[src/rtl/counter_ctrl_pkg.sv]
// Shared encodings and defaults for the two-requester counter command arbiter.
package counter_ctrl_pkg;

    localparam int unsigned LEN_W_DEF = 4;

    localparam logic [1:0] CMD_NOP  = 2'b00;
    localparam logic [1:0] CMD_UP   = 2'b01;
    localparam logic [1:0] CMD_DOWN = 2'b10;
    localparam logic [1:0] CMD_CLR  = 2'b11;

    typedef enum logic [1:0] {
        StIdle  = 2'd0,
        StGrant = 2'd1,
        StRun   = 2'd2,
        StDone  = 2'd3
    } state_e;

    function automatic logic is_step(input logic [1:0] cmd);
        return (cmd == CMD_UP) || (cmd == CMD_DOWN);
    endfunction

endpackage

[src/rtl/counter_arbiter_if.sv]
// Requester, status and datapath-control signals between the arbiter and its environment.
interface counter_arbiter_if
    import counter_ctrl_pkg::*;
#(
    parameter int unsigned LEN_W = LEN_W_DEF
) ();

    logic             req0;
    logic             req1;
    logic [1:0]       cmd0;
    logic [1:0]       cmd1;
    logic [LEN_W-1:0] len0;
    logic [LEN_W-1:0] len1;
    logic             gnt0;
    logic             gnt1;
    logic             done0;
    logic             done1;
    logic             err0;
    logic             err1;
    logic             c_ld;
    logic             c_clr;
    logic             op;
    logic             z;
    logic             m;
    logic             busy;

    // Environment side: requesters plus the counter datapath flags.
    modport master (
        output req0, req1, cmd0, cmd1, len0, len1, z, m,
        input  gnt0, gnt1, done0, done1, err0, err1, c_ld, c_clr, op, busy
    );

    modport slave (
        input  req0, req1, cmd0, cmd1, len0, len1, z, m,
        output gnt0, gnt1, done0, done1, err0, err1, c_ld, c_clr, op, busy
    );

endinterface

[src/rtl/rr_arbiter2.sv]
// Two-way round-robin pick: on a tie the requester not served last wins.
module rr_arbiter2 (
    input  logic req0,
    input  logic req1,
    input  logic last,
    output logic winner
);

    always_comb begin
        winner = 1'b0;
        if (req0 && req1) begin
            winner = ~last;
        end else if (req1) begin
            winner = 1'b1;
        end
    end

endmodule

[src/rtl/counter_arbiter.sv]
// Arbitrates UP/DOWN/CLR/NOP commands from two requesters onto a saturating counter datapath.
module counter_arbiter
    import counter_ctrl_pkg::*;
#(
    parameter int unsigned LEN_W = LEN_W_DEF
) (
    input logic           clk,
    input logic           reset,
    counter_arbiter_if.slave bus
);

    state_e           state_q, state_d;
    logic             last_q, last_d;
    logic             id_q, id_d;
    logic [1:0]       cmd_q, cmd_d;
    logic [LEN_W-1:0] rem_q, rem_d;
    logic             abort_q, abort_d;

    logic winner;
    logic gnt;
    logic done;
    logic c_ld;
    logic c_clr;
    logic op;
    logic sat;

    rr_arbiter2 u_rr (
        .req0   (bus.req0),
        .req1   (bus.req1),
        .last   (last_q),
        .winner (winner)
    );

    always_ff @(posedge clk) begin
        if (!reset) begin
            state_q <= StIdle;
            last_q  <= 1'b1;
            id_q    <= 1'b0;
            cmd_q   <= CMD_NOP;
            rem_q   <= '0;
            abort_q <= 1'b0;
        end else begin
            state_q <= state_d;
            last_q  <= last_d;
            id_q    <= id_d;
            cmd_q   <= cmd_d;
            rem_q   <= rem_d;
            abort_q <= abort_d;
        end
    end

    // Stepping in the saturated direction would wrap the counter.
    assign sat = ((cmd_q == CMD_UP) && bus.m) || ((cmd_q == CMD_DOWN) && bus.z);

    always_comb begin
        state_d = state_q;
        last_d  = last_q;
        id_d    = id_q;
        cmd_d   = cmd_q;
        rem_d   = rem_q;
        abort_d = abort_q;
        gnt     = 1'b0;
        done    = 1'b0;
        c_ld    = 1'b0;
        c_clr   = 1'b0;
        op      = 1'b0;

        case (state_q)
            StIdle: begin
                if (bus.req0 || bus.req1) begin
                    id_d    = winner;
                    cmd_d   = winner ? bus.cmd1 : bus.cmd0;
                    rem_d   = winner ? bus.len1 : bus.len0;
                    abort_d = 1'b0;
                    state_d = StGrant;
                end
            end
            StGrant: begin
                gnt = 1'b1;
                if (cmd_q == CMD_CLR) begin
                    c_clr   = 1'b1;
                    state_d = StDone;
                end else if (is_step(cmd_q) && (rem_q != '0)) begin
                    state_d = StRun;
                end else begin
                    state_d = StDone;
                end
            end
            StRun: begin
                op = (cmd_q == CMD_UP);
                if (sat) begin
                    abort_d = 1'b1;
                    state_d = StDone;
                end else begin
                    c_ld  = 1'b1;
                    rem_d = rem_q - LEN_W'(1);
                    if (rem_q == LEN_W'(1)) begin
                        state_d = StDone;
                    end
                end
            end
            StDone: begin
                done    = 1'b1;
                last_d  = id_q;
                state_d = StIdle;
            end
            default: begin
                state_d = StIdle;
            end
        endcase
    end

    assign bus.gnt0  = gnt & ~id_q;
    assign bus.gnt1  = gnt & id_q;
    assign bus.done0 = done & ~id_q;
    assign bus.done1 = done & id_q;
    assign bus.err0  = done & abort_q & ~id_q;
    assign bus.err1  = done & abort_q & id_q;
    assign bus.c_ld  = c_ld;
    assign bus.c_clr = c_clr;
    assign bus.op    = op;
    assign bus.busy  = (state_q != StIdle);

    a_ld_clr_excl: assert property (@(posedge clk) disable iff (!reset) !(c_ld && c_clr));
    a_gnt_pulse: assert property (@(posedge clk) disable iff (!reset)
        (state_q == StGrant) |=> (state_q != StGrant));

endmodule

[src/flat_wrapper.sv]
// flat-port wrapper written by rule: the top's interface ports become plain ports
module counter_arbiter_flat import counter_ctrl_pkg::*;
#(
    parameter int unsigned LEN_W = LEN_W_DEF
)
  (clk, reset, bus_req0, bus_req1, bus_cmd0, bus_cmd1, bus_len0, bus_len1, bus_z, bus_m, bus_gnt0, bus_gnt1, bus_done0, bus_done1, bus_err0, bus_err1, bus_c_ld, bus_c_clr, bus_op, bus_busy);
  counter_arbiter_if #(.LEN_W(LEN_W)) bus_i ();
  input logic clk;
  input logic reset;
  input wire logic [$bits(bus_i.req0)-1:0] bus_req0;
  input wire logic [$bits(bus_i.req1)-1:0] bus_req1;
  input wire logic [$bits(bus_i.cmd0)-1:0] bus_cmd0;
  input wire logic [$bits(bus_i.cmd1)-1:0] bus_cmd1;
  input wire logic [$bits(bus_i.len0)-1:0] bus_len0;
  input wire logic [$bits(bus_i.len1)-1:0] bus_len1;
  input wire logic [$bits(bus_i.z)-1:0] bus_z;
  input wire logic [$bits(bus_i.m)-1:0] bus_m;
  output wire logic [$bits(bus_i.gnt0)-1:0] bus_gnt0;
  output wire logic [$bits(bus_i.gnt1)-1:0] bus_gnt1;
  output wire logic [$bits(bus_i.done0)-1:0] bus_done0;
  output wire logic [$bits(bus_i.done1)-1:0] bus_done1;
  output wire logic [$bits(bus_i.err0)-1:0] bus_err0;
  output wire logic [$bits(bus_i.err1)-1:0] bus_err1;
  output wire logic [$bits(bus_i.c_ld)-1:0] bus_c_ld;
  output wire logic [$bits(bus_i.c_clr)-1:0] bus_c_clr;
  output wire logic [$bits(bus_i.op)-1:0] bus_op;
  output wire logic [$bits(bus_i.busy)-1:0] bus_busy;
  assign bus_i.req0 = bus_req0;
  assign bus_i.req1 = bus_req1;
  assign bus_i.cmd0 = bus_cmd0;
  assign bus_i.cmd1 = bus_cmd1;
  assign bus_i.len0 = bus_len0;
  assign bus_i.len1 = bus_len1;
  assign bus_i.z = bus_z;
  assign bus_i.m = bus_m;
  assign bus_gnt0 = bus_i.gnt0;
  assign bus_gnt1 = bus_i.gnt1;
  assign bus_done0 = bus_i.done0;
  assign bus_done1 = bus_i.done1;
  assign bus_err0 = bus_i.err0;
  assign bus_err1 = bus_i.err1;
  assign bus_c_ld = bus_i.c_ld;
  assign bus_c_clr = bus_i.c_clr;
  assign bus_op = bus_i.op;
  assign bus_busy = bus_i.busy;
  counter_arbiter #(.LEN_W(LEN_W)) u_core (.clk(clk), .reset(reset), .bus(bus_i));
endmodule
[config.mk]
export PLATFORM = asap7
export DESIGN_NAME = counter_arbiter_flat
export DESIGN_NICKNAME = d
export VERILOG_FILES = /design/src/rtl/counter_ctrl_pkg.sv /design/src/rtl/counter_arbiter_if.sv /design/src/rtl/rr_arbiter2.sv /design/src/rtl/counter_arbiter.sv /design/src/flat_wrapper.sv
export SDC_FILE = /design/constraint.sdc
export NUM_CORES = 1
export LEC_CHECK = 0
export ABC_AREA = 1
export BUFFER_PORTS_ARGS = -buffer_cell BUFx3_ASAP7_75t_R
export CAP_MARGIN = 20
export CORE_MARGIN = 1.5
export CORE_UTILIZATION = 53
export CORNER = TC
export CTS_CLUSTER_DIAMETER = 25
export DETAILED_ROUTE_END_ITERATION = 10
export PLACE_DENSITY = 0.87
export SYNTH_ARGS = -nofsm -noshare
export SYNTH_HDL_FRONTEND = slang
export SYNTH_HIERARCHICAL = 1
export SYNTH_MINIMUM_KEEP_SIZE = 0
export SYNTH_SLANG_ARGS = --single-unit
[constraint.sdc]
# times in ps, capacitances in fF
create_clock -name clk -period 255 [get_ports clk]
set_clock_uncertainty 5 [all_clocks]
set_input_delay 25.5 -clock clk [delete_from_list [all_inputs] [get_ports clk]]
set_output_delay 25.5 -clock clk [all_outputs]
set_load 2 [all_outputs]
[asap7_excerpts/config.mk]
# From asap7/config.mk (excerpt)
# The design's config.mk overrides what is set with ?=.
export DONT_USE_CELLS          = *x1p*_ASAP7* *xp*_ASAP7*
export DONT_USE_CELLS          += SDF* ICG*
export MIN_ROUTING_LAYER       ?= M2
export MIN_CLK_ROUTING_LAYER   ?= M4
export MAX_ROUTING_LAYER       ?= M7
[asap7_excerpts/tech.lef]
# From asap7/lef/asap7_tech_1x_201209.lef (excerpt)
LAYER M1
  TYPE ROUTING ;
  DIRECTION VERTICAL ;
  PITCH 0.036 ;
  WIDTH 0.018 ;
END M1
LAYER M2
  TYPE ROUTING ;
  DIRECTION HORIZONTAL ;
  WIDTH 0.018 ;
  PITCH 0.045 0.036 ;
END M2
LAYER M3
  TYPE ROUTING ;
  DIRECTION VERTICAL ;
  PITCH 0.036 ;
  WIDTH 0.018 ;
END M3
LAYER M4
  TYPE ROUTING ;
  DIRECTION HORIZONTAL ;
  PITCH 0.048 ;
  WIDTH 0.024 ;
END M4
LAYER M5
  TYPE ROUTING ;
  DIRECTION VERTICAL ;
  PITCH 0.048 ;
  WIDTH 0.024 ;
END M5
LAYER M6
  TYPE ROUTING ;
  DIRECTION HORIZONTAL ;
  PITCH 0.064 ;
  WIDTH 0.032 ;
END M6
LAYER M7
  TYPE ROUTING ;
  DIRECTION VERTICAL ;
  PITCH 0.064 ;
  WIDTH 0.032 ;
  TYPE ROUTING ;
  DIRECTION VERTICAL ;
END M7
# From asap7/lef/asap7sc7p5t_28_R_1x_220121a.lef (excerpt)
SITE asap7sc7p5t
  CLASS CORE ;
  SIZE 0.054 BY 0.270 ;
END asap7sc7p5t
[asap7_excerpts/setRC.tcl]
# From asap7/setRC.tcl (excerpt)
# Resistance in kohm and capacitance in fF, per um of wire. Final timing uses extracted values instead.
set_layer_rc -layer M2 -resistance 4.62311E-02 -capacitance 1.84542E-01
set_layer_rc -layer M3 -resistance 3.63251E-02 -capacitance 1.53955E-01
set_layer_rc -layer M4 -resistance 2.03083E-02 -capacitance 1.89434E-01
set_layer_rc -layer M5 -resistance 1.93005E-02 -capacitance 1.71593E-01
set_layer_rc -layer M6 -resistance 1.18619E-02 -capacitance 1.76146E-01
set_layer_rc -layer M7 -resistance 1.25311E-02 -capacitance 1.47030E-01
set_wire_rc -signal -resistance 3.23151E-02 -capacitance 1.73323E-01
set_wire_rc -clock -resistance 5.13971E-02 -capacitance 1.44549E-01
[asap7_excerpts/cells.lib]
/* An excerpt, not the whole library; the values are those that the flow read. Cells: for some kinds
   of gate, the type with the most instances after synthesis (run 1). Some cells of the worst setup
   path after layout (run 1) are included. Delay tables are given for some arcs of that path, cut to
   the rows and columns near its slews and loads. All files have the units and conditions of the
   first. Other cells, attributes and tables are omitted. */
/* asap7/lib/NLDM/asap7sc7p5t_AO_RVT_TT_nldm_211120.lib.gz */
library (asap7sc7p5t_AO_RVT_TT_nldm_211120) {
  delay_model : table_lookup;
  capacitive_load_unit (1,ff);
  leakage_power_unit : "1pW";
  time_unit : "1ps";
  voltage_unit : "1V";
  nom_temperature : 25;
  nom_voltage : 0.7;
  operating_conditions (PVT_0P7V_25C) {
    process : 1;
    temperature : 25;
    voltage : 0.7;
  }
  lu_table_template (delay_template_7x7_x1) {
    variable_1 : input_net_transition;
    variable_2 : total_output_net_capacitance;
  }
  cell (AOI21x1_ASAP7_75t_R) {
    area : 0.11664;
    pin (Y) {
      direction : output;
      function : "(!A1 * !B) + (!A2 * !B)";
      timing () {
        related_pin : "A1";
        timing_sense : negative_unate;
        timing_type : combinational;
        cell_rise (delay_template_7x7_x1) {
          index_1 ("20, 40");
          index_2 ("1.44, 2.88");
          values ( \
            "16.4899, 22.2574", \
            "20.1967, 27.066" \
          );
        }
      }
    }
    pin (A1) {
      direction : input;
      capacitance : 1.11252;
      rise_capacitance : 1.09883;
      fall_capacitance : 1.11252;
    }
    pin (A2) {
      direction : input;
      capacitance : 0.963289;
      rise_capacitance : 0.963289;
      fall_capacitance : 0.962465;
    }
    pin (B) {
      direction : input;
      capacitance : 1.13437;
      rise_capacitance : 1.13437;
      fall_capacitance : 1.1324;
    }
  }
}
/* asap7/lib/NLDM/asap7sc7p5t_INVBUF_RVT_TT_nldm_220122.lib.gz */
library (asap7sc7p5t_INVBUF_RVT_TT_nldm_211120) {
  lu_table_template (delay_template_7x7_x1) {
    variable_1 : input_net_transition;
    variable_2 : total_output_net_capacitance;
  }
  cell (BUFx3_ASAP7_75t_R) {
    area : 0.08748;
    pin (Y) {
      direction : output;
      function : "A";
      timing () {
        related_pin : "A";
        timing_sense : positive_unate;
        timing_type : combinational;
        cell_rise (delay_template_7x7_x1) {
          index_1 ("5, 10, 20");
          index_2 ("1.44, 2.88");
          values ( \
            "15.3359, 17.743", \
            "17.108, 19.5031", \
            "20.3993, 22.7706" \
          );
        }
      }
    }
    pin (A) {
      direction : input;
      capacitance : 0.62959;
      rise_capacitance : 0.62959;
      fall_capacitance : 0.629566;
    }
  }
  cell (INVx1_ASAP7_75t_R) {
    area : 0.04374;
    leakage_power () {
      value : 51.1588;
    }
    pin (Y) {
      direction : output;
      function : "!A";
      timing () {
        related_pin : "A";
        timing_sense : negative_unate;
        timing_type : combinational;
        cell_rise (delay_template_7x7_x1) {
          index_1 ("10, 20");
          index_2 ("0.72, 1.44, 2.88");
          values ( \
            "8.69936, 11.6159, 17.3129", \
            "11.5932, 15.2686, 21.1646" \
          );
        }
      }
    }
    pin (A) {
      direction : input;
      capacitance : 0.619928;
      rise_capacitance : 0.619928;
      fall_capacitance : 0.619647;
    }
  }
  cell (INVx2_ASAP7_75t_R) {
    area : 0.05832;
    pin (Y) {
      direction : output;
      function : "!A";
      timing () {
        related_pin : "A";
        timing_sense : negative_unate;
        timing_type : combinational;
        cell_rise (delay_template_7x7_x1) {
          index_1 ("20, 40");
          index_2 ("1.44, 2.88, 5.76");
          values ( \
            "11.0707, 14.8192, 20.7805", \
            "14.8689, 20.0835, 27.8112" \
          );
        }
      }
    }
    pin (A) {
      direction : input;
      capacitance : 1.19281;
      rise_capacitance : 1.19281;
      fall_capacitance : 1.19161;
    }
  }
}
/* asap7/lib/NLDM/asap7sc7p5t_OA_RVT_TT_nldm_211120.lib.gz */
library (asap7sc7p5t_OA_RVT_TT_nldm_211120) {
  cell (OAI21x1_ASAP7_75t_R) {
    area : 0.11664;
    leakage_power () {
      value : 140.085;
    }
    pin (Y) {
      direction : output;
      function : "(!A1 * !A2) + (!B)";
    }
    pin (A1) {
      direction : input;
      capacitance : 1.1124;
      rise_capacitance : 1.1124;
      fall_capacitance : 1.09705;
    }
    pin (A2) {
      direction : input;
      capacitance : 0.952497;
      rise_capacitance : 0.952497;
      fall_capacitance : 0.952422;
    }
    pin (B) {
      direction : input;
      capacitance : 1.25069;
      rise_capacitance : 1.24855;
      fall_capacitance : 1.25069;
    }
  }
}
/* asap7/lib/NLDM/asap7sc7p5t_SEQ_RVT_TT_nldm_220123.lib */
library (asap7sc7p5t_SEQ_RVT_TT_nldm_220123) {
  lu_table_template (delay_template_7x7) {
    variable_1 : input_net_transition;
    variable_2 : total_output_net_capacitance;
  }
  cell (DFFHQNx1_ASAP7_75t_R) {
    area : 0.2916;
    pin (QN) {
      direction : output;
      function : "IQN";
      timing () {
        related_pin : "CLK";
        timing_sense : non_unate;
        timing_type : rising_edge;
        cell_fall (delay_template_7x7) {
          index_1 ("20, 40");
          index_2 ("1.44, 2.88, 5.76, 11.52");
          values ( \
            "55.6394, 63.9543, 76.3841, 97.0178", \
            "61.2689, 69.5821, 82.014, 102.663" \
          );
        }
      }
    }
    pin (CLK) {
      direction : input;
      capacitance : 0.474736;
      rise_capacitance : 0.474467;
      fall_capacitance : 0.474736;
    }
    pin (D) {
      direction : input;
      capacitance : 0.558822;
      rise_capacitance : 0.558822;
      fall_capacitance : 0.555706;
    }
    ff (IQN,IQNN) {
      clocked_on : "CLK";
      next_state : "!D";
    }
  }
}
/* asap7/lib/NLDM/asap7sc7p5t_SIMPLE_RVT_TT_nldm_211120.lib.gz */
library (asap7sc7p5t_SIMPLE_RVT_TT_nldm_211120) {
  lu_table_template (delay_template_7x7_x1) {
    variable_1 : input_net_transition;
    variable_2 : total_output_net_capacitance;
  }
  cell (NAND2x1_ASAP7_75t_R) {
    area : 0.08748;
    pin (Y) {
      direction : output;
      function : "(!A) + (!B)";
      timing () {
        related_pin : "A";
        timing_sense : negative_unate;
        timing_type : combinational;
        cell_fall (delay_template_7x7_x1) {
          index_1 ("20, 40");
          index_2 ("0.72, 1.44");
          values ( \
            "10.6367, 13.1409", \
            "13.2224, 16.3091" \
          );
        }
      }
    }
    pin (A) {
      direction : input;
      capacitance : 0.990183;
      rise_capacitance : 0.990183;
      fall_capacitance : 0.953971;
    }
    pin (B) {
      direction : input;
      capacitance : 0.990331;
      rise_capacitance : 0.988843;
      fall_capacitance : 0.990331;
    }
  }
  cell (NOR2x1_ASAP7_75t_R) {
    area : 0.08748;
    leakage_power () {
      value : 82.0628;
    }
    pin (Y) {
      direction : output;
      function : "(!A * !B)";
      timing () {
        related_pin : "B";
        timing_sense : negative_unate;
        timing_type : combinational;
        cell_fall (delay_template_7x7_x1) {
          index_1 ("20, 40");
          index_2 ("0.72, 1.44, 2.88");
          values ( \
            "11.6821, 14.8341, 19.867", \
            "15.2783, 19.5744, 26.2043" \
          );
        }
      }
    }
    pin (A) {
      direction : input;
      capacitance : 1.00136;
      rise_capacitance : 0.963743;
      fall_capacitance : 1.00136;
    }
    pin (B) {
      direction : input;
      capacitance : 1.01718;
      rise_capacitance : 1.01718;
      fall_capacitance : 1.01471;
    }
  }
}
# Yosys cells after proc, flatten, opt, wreduce, memory -nomap -nowiden
# Cells that the tools add are included.
[op_classes]
n_reduce_logical = 15
add_sub_neg = 1
n_bitwise = 9
mux = 23
eq_ne = 11
[op_table]
columns = ["cell", "count"]
rows = [
  ["$mux 1", 12],
  ["$mux 4", 3],
  ["$mux 2", 5],
  ["$eq 2x2->1 const B", 4],
  ["$pmux 2 s4", 1],
  ["$pmux 4 s2", 1],
  ["$and 1x1->1", 7],
  ["$reduce_and 3->1", 2],
  ["$eq 2x1->1 const B", 2],
  ["$eq 4x1->1 const B", 1],
  ["$logic_and 1x1->1", 4],
  ["$ne 2x1->1 const B", 2],
  ["$reduce_and 2->1", 2],
  ["$reduce_bool 2->1", 2],
  ["$reduce_bool 4->1", 1],
  ["$sub 4x1->4 const B", 1],
  ["$logic_or 1x1->1", 3],
  ["$ne 3x1->1 const B", 1],
  ["$logic_not 2->1", 1],
  ["$ne 2x2->1 const B", 1],
  ["$not 1->1", 2],
  ["$pmux 1 s2", 1],
]
[word_totals]
inputBits = 18
out_inout_bits = 10
reg_bits = 11
word_cells = 65

# Longest topological paths before layout
# Gate-level depths: netlist (run 1).
[depth]
ltp_word = 6
mapped_depth = 9
ltp_nobuf = 8

# Hierarchy
# The synthesis (run 1) kept the hierarchy.
[modules_own_cells]
columns = ["mod", "area_per_inst_um2", "seq_area_each_um2", "cells_per_inst", "n_inst"]
rows = [
  ["counter_arbiter", 13.720, 3.208, 118, 1],
  ["rr_arbiter2", 0.175, 0.000, 2, 1],
]

# Worst setup path after synthesis (run 1)
# No wires, ideal clock.
[synth_timing]
path_kind = "reg-to-reg"
startpoint = "register u_core.last_q"
endpoint = "register u_core.rem_q[2]"
arrival_ps = 205.0
slack_ps = 24.7
required_time_ps = 229.6
path_stages_with_launch = 10
setup_time_ps = 20.4
path_cell_list = "DFFHQNx1 INVx1 AOI21x1 BUFx2 INVx1 NAND2x1 AO21x1 OAI21x1 NOR2x1 NOR2x2"
[synth_via]
elab_chain_cells = 5
[synth_lines]
columns = ["item", "line", "text"]
rows = [
  ["start, declared", "counter_arbiter.sv:13", "logic last_q, last_d;"],
  ["start signal, assigned", "counter_arbiter.sv:44", "last_q <= last_d;"],
  ["$not 1->1", "rr_arbiter2.sv:12", "winner = ~last;"],
  ["$mux 1", "rr_arbiter2.sv:11", "if (req0 && req1) begin"],
  ["net u_core.winner", "counter_arbiter.sv:19", "logic winner;"],
  ["$mux 4", "counter_arbiter.sv:73", "rem_d = winner ? bus.len1 : bus.len0;"],
  ["$mux 4", "counter_arbiter.sv:70", "if (bus.req0 || bus.req1) begin"],
  ["$pmux 4 s2", "counter_arbiter.sv:68", "case (state_q)"],
  ["end signal, assigned", "counter_arbiter.sv:47", "rem_q <= rem_d;"],
  ["end, declared", "counter_arbiter.sv:16", "logic [LEN_W-1:0] rem_q, rem_d;"],
]
# The timed path passes the listed nets, and every way through them passes these cells. The select of a mux whose other input is x is not followed.
# A chain may end at the register's enable or synchronous reset.

# Worst setup path after layout (run 1)
[layout_timing]
startpoint = "register u_core.cmd_q[1]"
endpoint = "output port bus_c_ld"
[layout_via]
elab_chain_cells = 5
elab_cells_between_ends = 7
cone_classes = "2 x eq/ne; 2 x mux; 3 x reduce/logical"
[layout_lines]
columns = ["item", "line", "text"]
rows = [
  ["start, declared", "counter_arbiter.sv:15", "logic [1:0] cmd_q, cmd_d;"],
  ["start signal, assigned", "counter_arbiter.sv:46", "cmd_q <= cmd_d;"],
  ["$eq 2x1->1 or $eq 2x2->1 (tied branches)", "counter_arbiter.sv:53", "assign sat = ((cmd_q == CMD_UP) && bus.m) || ((cmd_q == CMD_DOWN) && bus.z);"],
  ["$logic_and 1x1->1", "counter_arbiter.sv:53", ""],
  ["$logic_or 1x1->1 *", "counter_arbiter.sv:53", ""],
  ["$mux 1 *", "counter_arbiter.sv:91", "if (sat) begin"],
  ["$mux 1 *", "counter_arbiter.sv:68", ""],
  ["end, declared", "flat_wrapper.sv:24", "output wire logic [$bits(bus_i.c_ld)-1:0] bus_c_ld;"],
]
# Mark *: on every way between the ends. The rest lies on a longest branch, timed or not.

# Cells and area after synthesis (run 1), for the excerpt's cell types
[synth_cell_usage]
columns = ["cell", "count", "area_um2"]
rows = [
  ["NOR2x1", 18, 1.575],
  ["OAI21x1", 16, 1.866],
  ["INVx1", 14, 0.612],
  ["DFFHQNx1", 11, 3.208],
  ["AOI21x1", 7, 0.816],
  ["NAND2x1", 7, 0.612],
  ["INVx2", 2, 0.117],
  ["other types (16)", 45, 5.088],
  ["all cells", 120, 13.895],
]

# Cell delays on the worst setup path of the routed design (run 1)
# With extracted wires. A load is pins plus wire; the timer also models wire resistance, so a delay can differ from the table's value at that load.
[layout_path_start]
path_kind = "reg-to-output"
launch_clock_arrival_ps = 42.6
[layout_arcs]
columns = ["cell", "arc", "edges", "wire_delay_in_ps", "input_slew_ps", "fanout", "load_cap_fF", "cell_delay_ps"]
rows = [
  ["DFFHQNx1", "CLK->QN", "rise->fall", 0.0, 26.2, 3, 3.32, 67.4],
  ["INVx2", "A->Y", "fall->rise", 0.3, 38.6, 4, 5.23, 25.7],
  ["NOR2x1", "B->Y", "rise->fall", 0.3, 32.1, 1, 1.21, 16.4],
  ["AOI21x1", "A1->Y", "fall->rise", 0.1, 20.6, 2, 1.91, 18.4],
  ["NAND2x1", "A->Y", "rise->fall", 0.2, 24.0, 2, 1.39, 13.6],
  ["INVx1", "A->Y", "fall->rise", 0.1, 18.2, 1, 0.79, 11.4],
  ["BUFx3", "A->Y", "rise->rise", 0.1, 12.4, 1, 2.18, 19.0],
]
[layout_capture]
arrival_ps = 215.9
required_time_ps = 224.5
slack_ps = 8.6

==> results of run 1 <==
[per-layer routing]
| layer | GRT usage, % | vias to the layer above | wire length (um) |
|---|---|---|---|
| M1 | - | 454 | - |
| M2 | 10.3 | 555 | 101 |
| M3 | 11.3 | 63 | 136 |
| M4 | 3.26 | 16 | 31 |
| M5 | 2.19 | 0 | 12 |
| M6 | 0 | 0 | 0 |
| M7 | 0 | - | 0 |
[flip-flops by register name, indices dropped and copies added (netlist names)]
name and count:
u_core/rem_q 4, u_core/id_q 1, u_core/state_q 2, u_core/abort_q 1, u_core/last_q 1, u_core/cmd_q 2
[worst paths after layout]
kind	startpoint	slack (ps)	endpoint
setup reg to reg	u_core/state_q[1]	23	u_core/rem_q[2]
hold reg to reg	u_core/abort_q	69	u_core/abort_q
hold / removal	bus_cmd0[0]	13	u_core/cmd_q[0]
setup / recovery	u_core/cmd_q[1]	9	bus_c_ld
[cell families (layout without fill, tap and decap cells)]
family                    after synthesis  after routing  synth area share (%)
AOI/OAI and AO/OA                      35             35                  28.2
buffers and inverters                  23             59                  11.9
DFF                                    11             11                  23.1
and+or+nand+nor                        49             49                  34.5
xor gates and xnor gates                2              2                  2.31
[final cells by class]
cell class	count	area share, %
clock buffers	4	2.34
inverters	19	5.41
multi-input cells	86	51.1
flip-flops and latches	11	17.9
well taps	36	5.82
repair buffers	36	17.4
[cell usage after synthesis, drive strengths merged]
master | number | area share [%]
NOR2 | 22 | 16
INV | 19 | 7.0
OAI21 | 16 | 13
DFFHQN | 11 | 23
NAND2 | 9 | 6.5
AND2 | 8 | 5.0
AOI21 | 7 | 5.9
OA21 | 7 | 5.1
AND3 | 5 | 3.1
AO21 | 4 | 2.5
BUF | 4 | 4.8
NAND3 | 2 | 2.3
OR3 | 2 | 1.3
AND4 | 1 | 0.73
AOI211 | 1 | 1.3
XNOR2 | 1 | 1.2
XOR2 | 1 | 1.2
[cells in the final DEF, fill, tap and decap left out, types with 2 or more instances in the layout]
master,count
OR3x1,2
INVx4,2
NOR2x2,5
DFFHQNx2,2
AND2x2,8
OAI21x1,16
NOR2x1,17
DFFHQNx1,9
BUFx3,35
INVx2,2
NAND2x1,7
AND3x1,5
NAND2x2,2
INVx1,14
AO21x1,4
AOI21x1,7
BUFx2,4
OA21x2,7
[tightest hold or removal path, stage by stage]
cell and delay, ps:
BUFx3 13, AO21x1 18, OA21x2 23
[what timing repair did]
item                                    in CTS  in global routing
endpoints found under the hold margin        0                  1
gates resized for setup                      1                  3
endpoints found under the setup margin       6                  3
setup buffers                                1                  2
pin swaps                                    0                  2
hold buffers                                 0                  1
[per-stage QoR]
stage / instance area (um2) / setup TNS, ps / power (uW)
after floorplan: 13.9 / 0 / 205
after global placement: 17.1 / 0 / 223
after detailed placement: 17.1 / 0 / 225
after CTS: 17.6 / 0 / 272
after global routing: 18.1 / -1.53 / 287
final: 18.1 / 0 / 277
[power by group]
group	total, uW	switching, uW	internal (uW)
sequential	82.2	13.1	69.0
clock	47.6	19.2	28.4
combinational	147	84.3	63.1
total	277	117	161
==> reports/summary.txt, run 1 <==
I/O pins -> 28
Fin. Hold Viols -> 0
Max-cap violations -> 0
Register area -> 3.24 um2
P&R area growth vs syn -> 29.9%
Post-layout minimum cycle time -> 246 ps
Initial DRC count -> 10
Chip Height -> 8.12 um
WP buf/inv -> 3
Total gr overflow -> 0
Hold WS -> 13.0 ps
YS warnings -> 34
All-Layer GR Usage -> 5.55%
R2R cell count -> 6
Port bufs -> 27
Drt drc -> 0
Synth Instances -> 120
Crit path cell chain -> INVx2 -> NOR2x1 -> AOI21x1 -> NAND2x1 -> INVx1 -> BUFx3
RSZ-0062 raised after global routing -> true
DP Cell Count -> 184
Clock tree buffer depth -> 2
Critical Path Stages -> 6
Hold Crit Class -> in -> reg
Pre-CTS setup slack -> 24.7 ps
Fraction of layout cells with a size suffix above 1 -> 46.2%
DIE AREA -> 65.9 um2
Clk root buf -> BUFx2
DR WL/cell -> 1.47 um
Vias per cell -> 5.67
Register clock-pin slew on the reported worst setup and hold paths -> 26 ps
Gpl congestion -> 0.539
Largest net degree at the start of global routing -> 10
Post-synthesis cell area -> 13.9 um2
Worst-Margin Slew -> 48.9 ps
H-tree depth -> 1
Yosys cell types -> 23
Fin nets -> 175
Width of the die -> 8.12 um
Via count -> 1,088
Max Slew Vio Count -> 0
Antenna cells -> 0
Leakage power -> 0.0160 uW
Initial core utilization -> 56.3%
Fin worst setup slack -> 8.58 ps
Worst hold path depth -> 3
Final period utilization -> 96.6%
Slowest stage delay, CP -> 67 ps
Pwr/cell area -> 15,400 nW/um2
Worst EP required -> 225 ps
Worst-skew pair later-pin latency -> 43 ps
CP top delay family -> flip-flops
Multi-input gate area -> 9.23 um2
Core Area -> 24.7 um2
Crit path max fanout -> 4
Final setup violation count -> 0
Post-synthesis sequential area ratio -> 23.1%
Util after Layout -> 73.2%
Fill cells -> 118
TritonCTS clock tree -> built
Outcome -> completed
Row count -> 18
Filler-free cell count of the finished design -> 192
Arr. time, crit path -> 216 ps
Worst vdd ir -> 5.92 mV
Vias in the first global route -> 1,125
Crit. End Element -> output port
Synth Register Bits -> 11
Fmax -> 4060 MHz
CTS Sinks -> 11
Crit Path Class -> reg -> out
Initial DRT Pass Iterations -> 2
CP Launch Type -> flop
Routed Antenna Nets -> 0
TritonCTS Buffers -> 3
Total wire length -> 282 um
Average size of a mapped cell -> 0.116 um2
First-pass GRT wire length -> 478 um
Slew margin rel. -> 84.7%
Final HPWL DP -> 244 um
Syn Nets -> 138
Crit path max-delay cell type -> DFFHQNx1
Note: power is estimated with default switching activity, not from simulation.
==> run 2: changes to the inputs <==
--- a/config.mk
+++ b/config.mk
@@ -8,7 +8,7 @@
 export ABC_AREA = 1
 export BUFFER_PORTS_ARGS = -buffer_cell BUFx3_ASAP7_75t_R
 export CAP_MARGIN = 20
-export CORE_MARGIN = 1.5
+export CORE_MARGIN = 2.5
 export CORE_UTILIZATION = 53
 export CORNER = TC
 export CTS_CLUSTER_DIAMETER = 25
==> constraint.sdc (replaced) <==
# times in ps, capacitances in fF
create_clock -name clk -period 255 [get_ports clk]
set_clock_uncertainty 5 [all_clocks]
set_input_delay 25.5 -clock clk [delete_from_list [all_inputs] [get_ports clk]]
set_output_delay 25.5 -clock clk [all_outputs]
set_load 5 [all_outputs]
==> run 2 against run 1 <==
Effect of this change: first-iteration DRC count down 10%; maximum frequency down 2.3%; worst setup slack worse by 5.8 ps; worst hold slack worse by 8.9 ps; global-route usage down 1.6 points; largest cell class unchanged; routed wire length up 12%; non-clock buffer count up 2; sequential share of layout area down 0.052 points.
==> reports/summary.txt, run 2 (synthesis gave the netlist of run 1 again) <==
Outcome -> completed
WP buf/inv -> 3
Final setup violation count -> 0
TritonCTS Buffers -> 3
Initial DRC count -> 9
Final HPWL DP -> 270 um
Worst-Margin Slew -> 51.4 ps
Worst Min Path Start -> reset
CTS Sinks -> 11
DR WL/cell -> 1.62 um
Crit path cell chain -> INVx3 -> NAND2x2 -> AOI21x1 -> NAND2x1 -> INVx1 -> BUFx3
Width of the die -> 10.1 um
Largest net degree at the start of global routing -> 10
Commonest non-fill, non-tap cell in the layout -> BUFx3
Pwr/cell area -> 15,200 nW/um2
Critical R2R Capture -> u_core/rem_q[2]
TritonCTS clock tree -> built
Top flop regs -> u_core/rem_q x4, u_core/cmd_q x2, u_core/state_q x2
H-tree depth -> 1
Worst EP required -> 225 ps
Filler-free cell count of the finished design -> 194
Slowest stage delay, CP -> 74 ps
Worst-skew pair later-pin latency -> 40 ps
M3 WL -> 157 um
Max-cap violations -> 0
Fill cells -> 124
Hold Path End -> u_core/state_q[1]
Initial DRT Pass Iterations -> 2
Fin nets -> 177
Crit. End Element -> output port
First-pass GRT wire length -> 501 um
Drt drc -> 0
Routed Antenna Nets -> 0
CP Launch Type -> flop
Reg2Reg Setup Slack -> 8 ps
Crit path max fanout -> 4
Register clock-pin slew on the reported worst setup and hold paths -> 23 ps
Vias in the first global route -> 1,014
Crit path max-delay cell type -> DFFHQNx2
Post-layout minimum cycle time -> 252 ps
Fmax -> 3960 MHz
Hold WS -> 4.12 ps
DIE AREA -> 102 um2
Port bufs -> 27
Worst vdd ir -> 6.64 mV
RSZ-0062 raised after global routing -> true
Clock tree buffer depth -> 2
Arr. time, crit path -> 222 ps
Final TNS setup -> 0 ps
Reg2Reg Launch Point -> u_core/state_q[1]
Most frequent cells in the layout -> BUFx3, NOR2x1, OAI21x1, INVx1, DFFHQNx1
All-Layer GR Usage -> 3.91%
Gpl congestion -> 0.505
Hold Crit Class -> in -> reg
Largest Register -> u_core/rem_q
Max reg flops -> 4
Antenna cells -> 0
Vias per cell -> 5.55
Via count -> 1,076
Row count -> 18
P&R area growth vs syn -> 29.7%
DP Cell Count -> 184
Total gr overflow -> 0
CP top delay family -> flip-flops
Crit Path Class -> reg -> out
I/O pins -> 28
Fraction of layout cells with a size suffix above 1 -> 45.6%
M2 WL -> 101 um
Leakage power -> 0.0160 uW
R2R cell count -> 7
M4 WL -> 48 um
Clk root buf -> BUFx2
Fin. Hold Viols -> 0
Total wire length -> 315 um
Worst hold path depth -> 2
Initial core utilization -> 56.3%
Core Area -> 24.7 um2
Final period utilization -> 98.9%
Chip Height -> 10.1 um
Max Slew Vio Count -> 0
Slew margin rel. -> 83.9%
==> run 2: cell count changes in the layout (fill, tap and decap cells not counted) <==
cell / change
NAND3x2: -1
BUFx6f: +1
NAND3x1: +1
DFFHQNx2: -1
BUFx3: +2
DFFHQNx1: +1
BUFx10: -1
==> run 2: timing repair <==
item                                    CTS  global route
hold buffers                              0             0
pin swaps                                 0             1
gates resized for setup                   1             2
setup buffers                             2             4
endpoints found under the setup margin    6             5
==> run 2: metrics by stage <==
step	cell area [um2]	setup WS, ps	utilization, %	total power [uW]
after floorplan	13.9	24.6	-	211
after CTS	17.6	2.59	71.2	266
final	18.0	2.76	73.0	274
after global placement	17.1	27.9	69.2	229
after detailed placement	17.1	26.0	69.2	231
after global routing	18.0	-3.64	73.0	283
==> run 2: cell type report <==
class	count	area, um2	share of cell area (%)
clock buffer	4	0.292	1.62
inverter	19	0.977	5.42
timing repair buffer	38	3.38	18.8
multi-input combinational	86	9.10	50.5
tap	36	1.05	5.83
sequential	11	3.22	17.9
==> run 2: worst max path at each step <==
stage / end / start / cells past startpoint
3_5_place_dp: u_core/rem_q[2] / u_core/state_q[0] / 7
5_1_grt: bus_c_ld / u_core/state_q[1] / 6
4_1_cts: bus_c_ld / u_core/cmd_q[1] / 5
6_report: bus_c_ld / u_core/state_q[1] / 6
3_3_place_gp: u_core/rem_q[3] / u_core/state_q[0] / 7
2_1_floorplan: u_core/rem_q[2] / u_core/last_q / 9
==> run 2: layer usage <==
metal | global-route usage [%] | share of wire (%) | vias up
M1 | - | - | 459
M2 | 6.48 | 32 | 542
M3 | 8.12 | 50 | 61
M4 | 3.69 | 15 | 14
M5 | 0.770 | 2.2 | 0
M6 | 0 | 0 | 0
M7 | 0 | 0 | -
==> run 2: power breakdown <==
part	internal (uW)	switching (uW)	total, uW	leakage, uW
Sequential	68.8	13.4	82.2	0.00253
Combinational	67.3	90.7	158	0.0132
Clock	15.9	17.8	33.7	0.000273
Total	152	122	274	0.0160
==> run 3: changes to the inputs <==
--- a/config.mk
+++ b/config.mk
@@ -9,11 +9,11 @@
 export BUFFER_PORTS_ARGS = -buffer_cell BUFx3_ASAP7_75t_R
 export CAP_MARGIN = 20
 export CORE_MARGIN = 2.5
-export CORE_UTILIZATION = 53
+export CORE_UTILIZATION = 25
 export CORNER = TC
 export CTS_CLUSTER_DIAMETER = 25
 export DETAILED_ROUTE_END_ITERATION = 10
-export PLACE_DENSITY = 0.87
+export PLACE_DENSITY = 0.52
 export SYNTH_ARGS = -nofsm -noshare
 export SYNTH_HDL_FRONTEND = slang
 export SYNTH_HIERARCHICAL = 1
==> run 3 against run 2 <==
Effect of this change: non-clock buffer count is 2 lower; critical path depth is the same; largest power group unchanged; first-iteration DRC count rose by 33%; sequential share of layout area down 0.45 points; critical path type unchanged; maximum frequency up 0.89%; die area increased by 51%; sequential power about the same; worst hold slack got worse by 1.5 ps; largest cell class unchanged; clock power up 41%; via count decreased by 5.2%.
==> reports/summary.txt, run 3 (synthesis gave the netlist of run 1 again) <==
P&R area growth vs syn -> 33.7%
Hold WS -> 2.65 ps
Vias per cell -> 4.90
Hold Buf Count CTS -> 0
Fin worst setup slack -> 4.98 ps
Top flop regs -> u_core/rem_q x4, u_core/cmd_q x2, u_core/state_q x2
Largest net degree at the start of global routing -> 10
Max reg flops -> 4
Outcome -> completed
DR WL/cell -> 1.52 um
Multi-input gate area -> 9.16 um2
All-Layer GR Usage -> 2.63%
Pwr/cell area -> 15,400 nW/um2
Clock tree buffer depth -> 2
Commonest non-fill, non-tap cell in the layout -> BUFx3
Fin nets -> 175
Worst-skew pair later-pin latency -> 42 ps
Core Area -> 51.9 um2
Post-layout minimum cycle time -> 250 ps
Chip Height -> 12.5 um
Width of the die -> 12.5 um
Via count -> 1,020
Fill cells -> 274
Crit path max fanout -> 4
Crit. End Element -> output port
First-pass GRT wire length -> 509 um
Initial DRT Pass Iterations -> 2
Largest Register -> u_core/rem_q
Clk root buf -> BUFx2
Total gr overflow -> 0
RSZ-0062 raised after global routing -> true
Gpl congestion -> 0.509
Initial DRC count -> 12
Most frequent cells in the layout -> BUFx3, NOR2x1, OAI21x1, INVx1, DFFHQNx1
Total wire length -> 317 um
Max-cap violations -> 0
Final HPWL DP -> 288 um
Register area -> 3.24 um2
Antenna cells -> 0
Max Slew Vio Count -> 0
Fin. Hold Viols -> 0
Arr. time, crit path -> 220 ps
Slew margin rel. -> 83.8%
Worst-Margin Slew -> 51.8 ps
TritonCTS Buffers -> 3
Worst EP required -> 225 ps
DIE AREA -> 155 um2
Util after Layout -> 35.8%
TritonCTS clock tree -> built
Fraction of layout cells with a size suffix above 1 -> 46.2%
Initial core utilization -> 26.8%
CP Launch Type -> flop
Register clock-pin slew on the reported worst setup and hold paths -> 25 ps
Crit Path Class -> reg -> out
Vias in the first global route -> 1,058
Fmax -> 4000 MHz
H-tree depth -> 1
Pre-CTS setup slack -> 16.7 ps
Port bufs -> 27
Final setup violation count -> 0
Hold Crit Class -> in -> reg
Post-route cell area -> 18.6 um2
Leakage power -> 0.0162 uW
Final period utilization -> 98.0%
Post-DP Area -> 17.6 um2
Drt drc -> 0
I/O pins -> 28
Row count -> 26
Routed Antenna Nets -> 0
CTS Sinks -> 11
Worst vdd ir -> 2.44 mV
## run 3: cell count changes in the layout (fill, tap and decap cells not counted)
| cell | before | now |
|---|---|---|
| BUFx6f | 1 | 2 |
| BUFx3 | 37 | 34 |
| BUFx2 | 4 | 3 |
| DFFHQNx1 | 10 | 9 |
| DFFHQNx2 | 1 | 2 |
| BUFx10 | 0 | 1 |
| NAND2x2 | 2 | 3 |
| NAND2x1 | 7 | 6 |
## run 3: repair_timing
item	CTS	global route
pin swaps	0	0
setup buffers	3	1
setup endpoints to repair	7	5
gates cloned	0	0
resized for setup	3	1
## run 3: stage by stage
stage | TNS [ps] | power [uW] | std cells
2_1_floorplan | 0 | 211 | 120
3_3_place_gp | 0 | 232 | 200
3_5_place_dp | 0 | 232 | 200
4_1_cts | -0.0767 | 285 | 207
5_1_grt | -5.57 | 296 | 208
6_report | 0 | 285 | 208
## run 3: routing by layer
| metal | GRT usage (%) | wire length [um] | vias up |
|---|---|---|---|
| M5 | 1.34 | 15 | 0 |
| M3 | 4.42 | 130 | 43 |
| M7 | 0 | 0 | - |
| M4 | 2.02 | 45 | 16 |
| M6 | 0 | 0 | 0 |
| M2 | 5.26 | 125 | 506 |
| M1 | - | - | 455 |
## run 3: worst paths after layout
| check | start | endpoint | slack, ps | cells past startpoint |
|---|---|---|---|---|
| worst min register to register | u_core/abort_q | u_core/abort_q | 68 | 3 |
| worst min-delay path | reset | u_core/state_q[1] | 3 | 2 |
| worst max-delay path | u_core/cmd_q[1] | bus_c_ld | 5 | 6 |
| worst max register to register | u_core/state_q[0] | u_core/rem_q[2] | 9 | 7 |
## run 3: power breakdown
| group | switching (uW) | leakage, uW | internal (uW) | total [uW] |
|---|---|---|---|---|
| Combinational | 89.6 | 0.0132 | 66.1 | 156 |
| Clock | 19.0 | 0.000512 | 28.4 | 47.4 |
| Sequential | 13.1 | 0.00258 | 69.1 | 82.2 |
| Total | 122 | 0.0162 | 164 | 285 |
## run 3: critical path, cell delays in order, from the launching register on
cell and delay [ps]:
DFFHQNx1 66, INVx2 19, NAND3x1 18, BUFx3 27
NAND2x2 11, INVx1 11, BUFx3 23
## run 3: final cells by class
class                      count  share of cell area [%]
multi-input combinational     86                    49.3
sequential                    11                    17.4
timing repair buffer          36                    17.6
inverter                      19                    5.26
tap                           52                    8.16
clock buffer                   4                    2.28
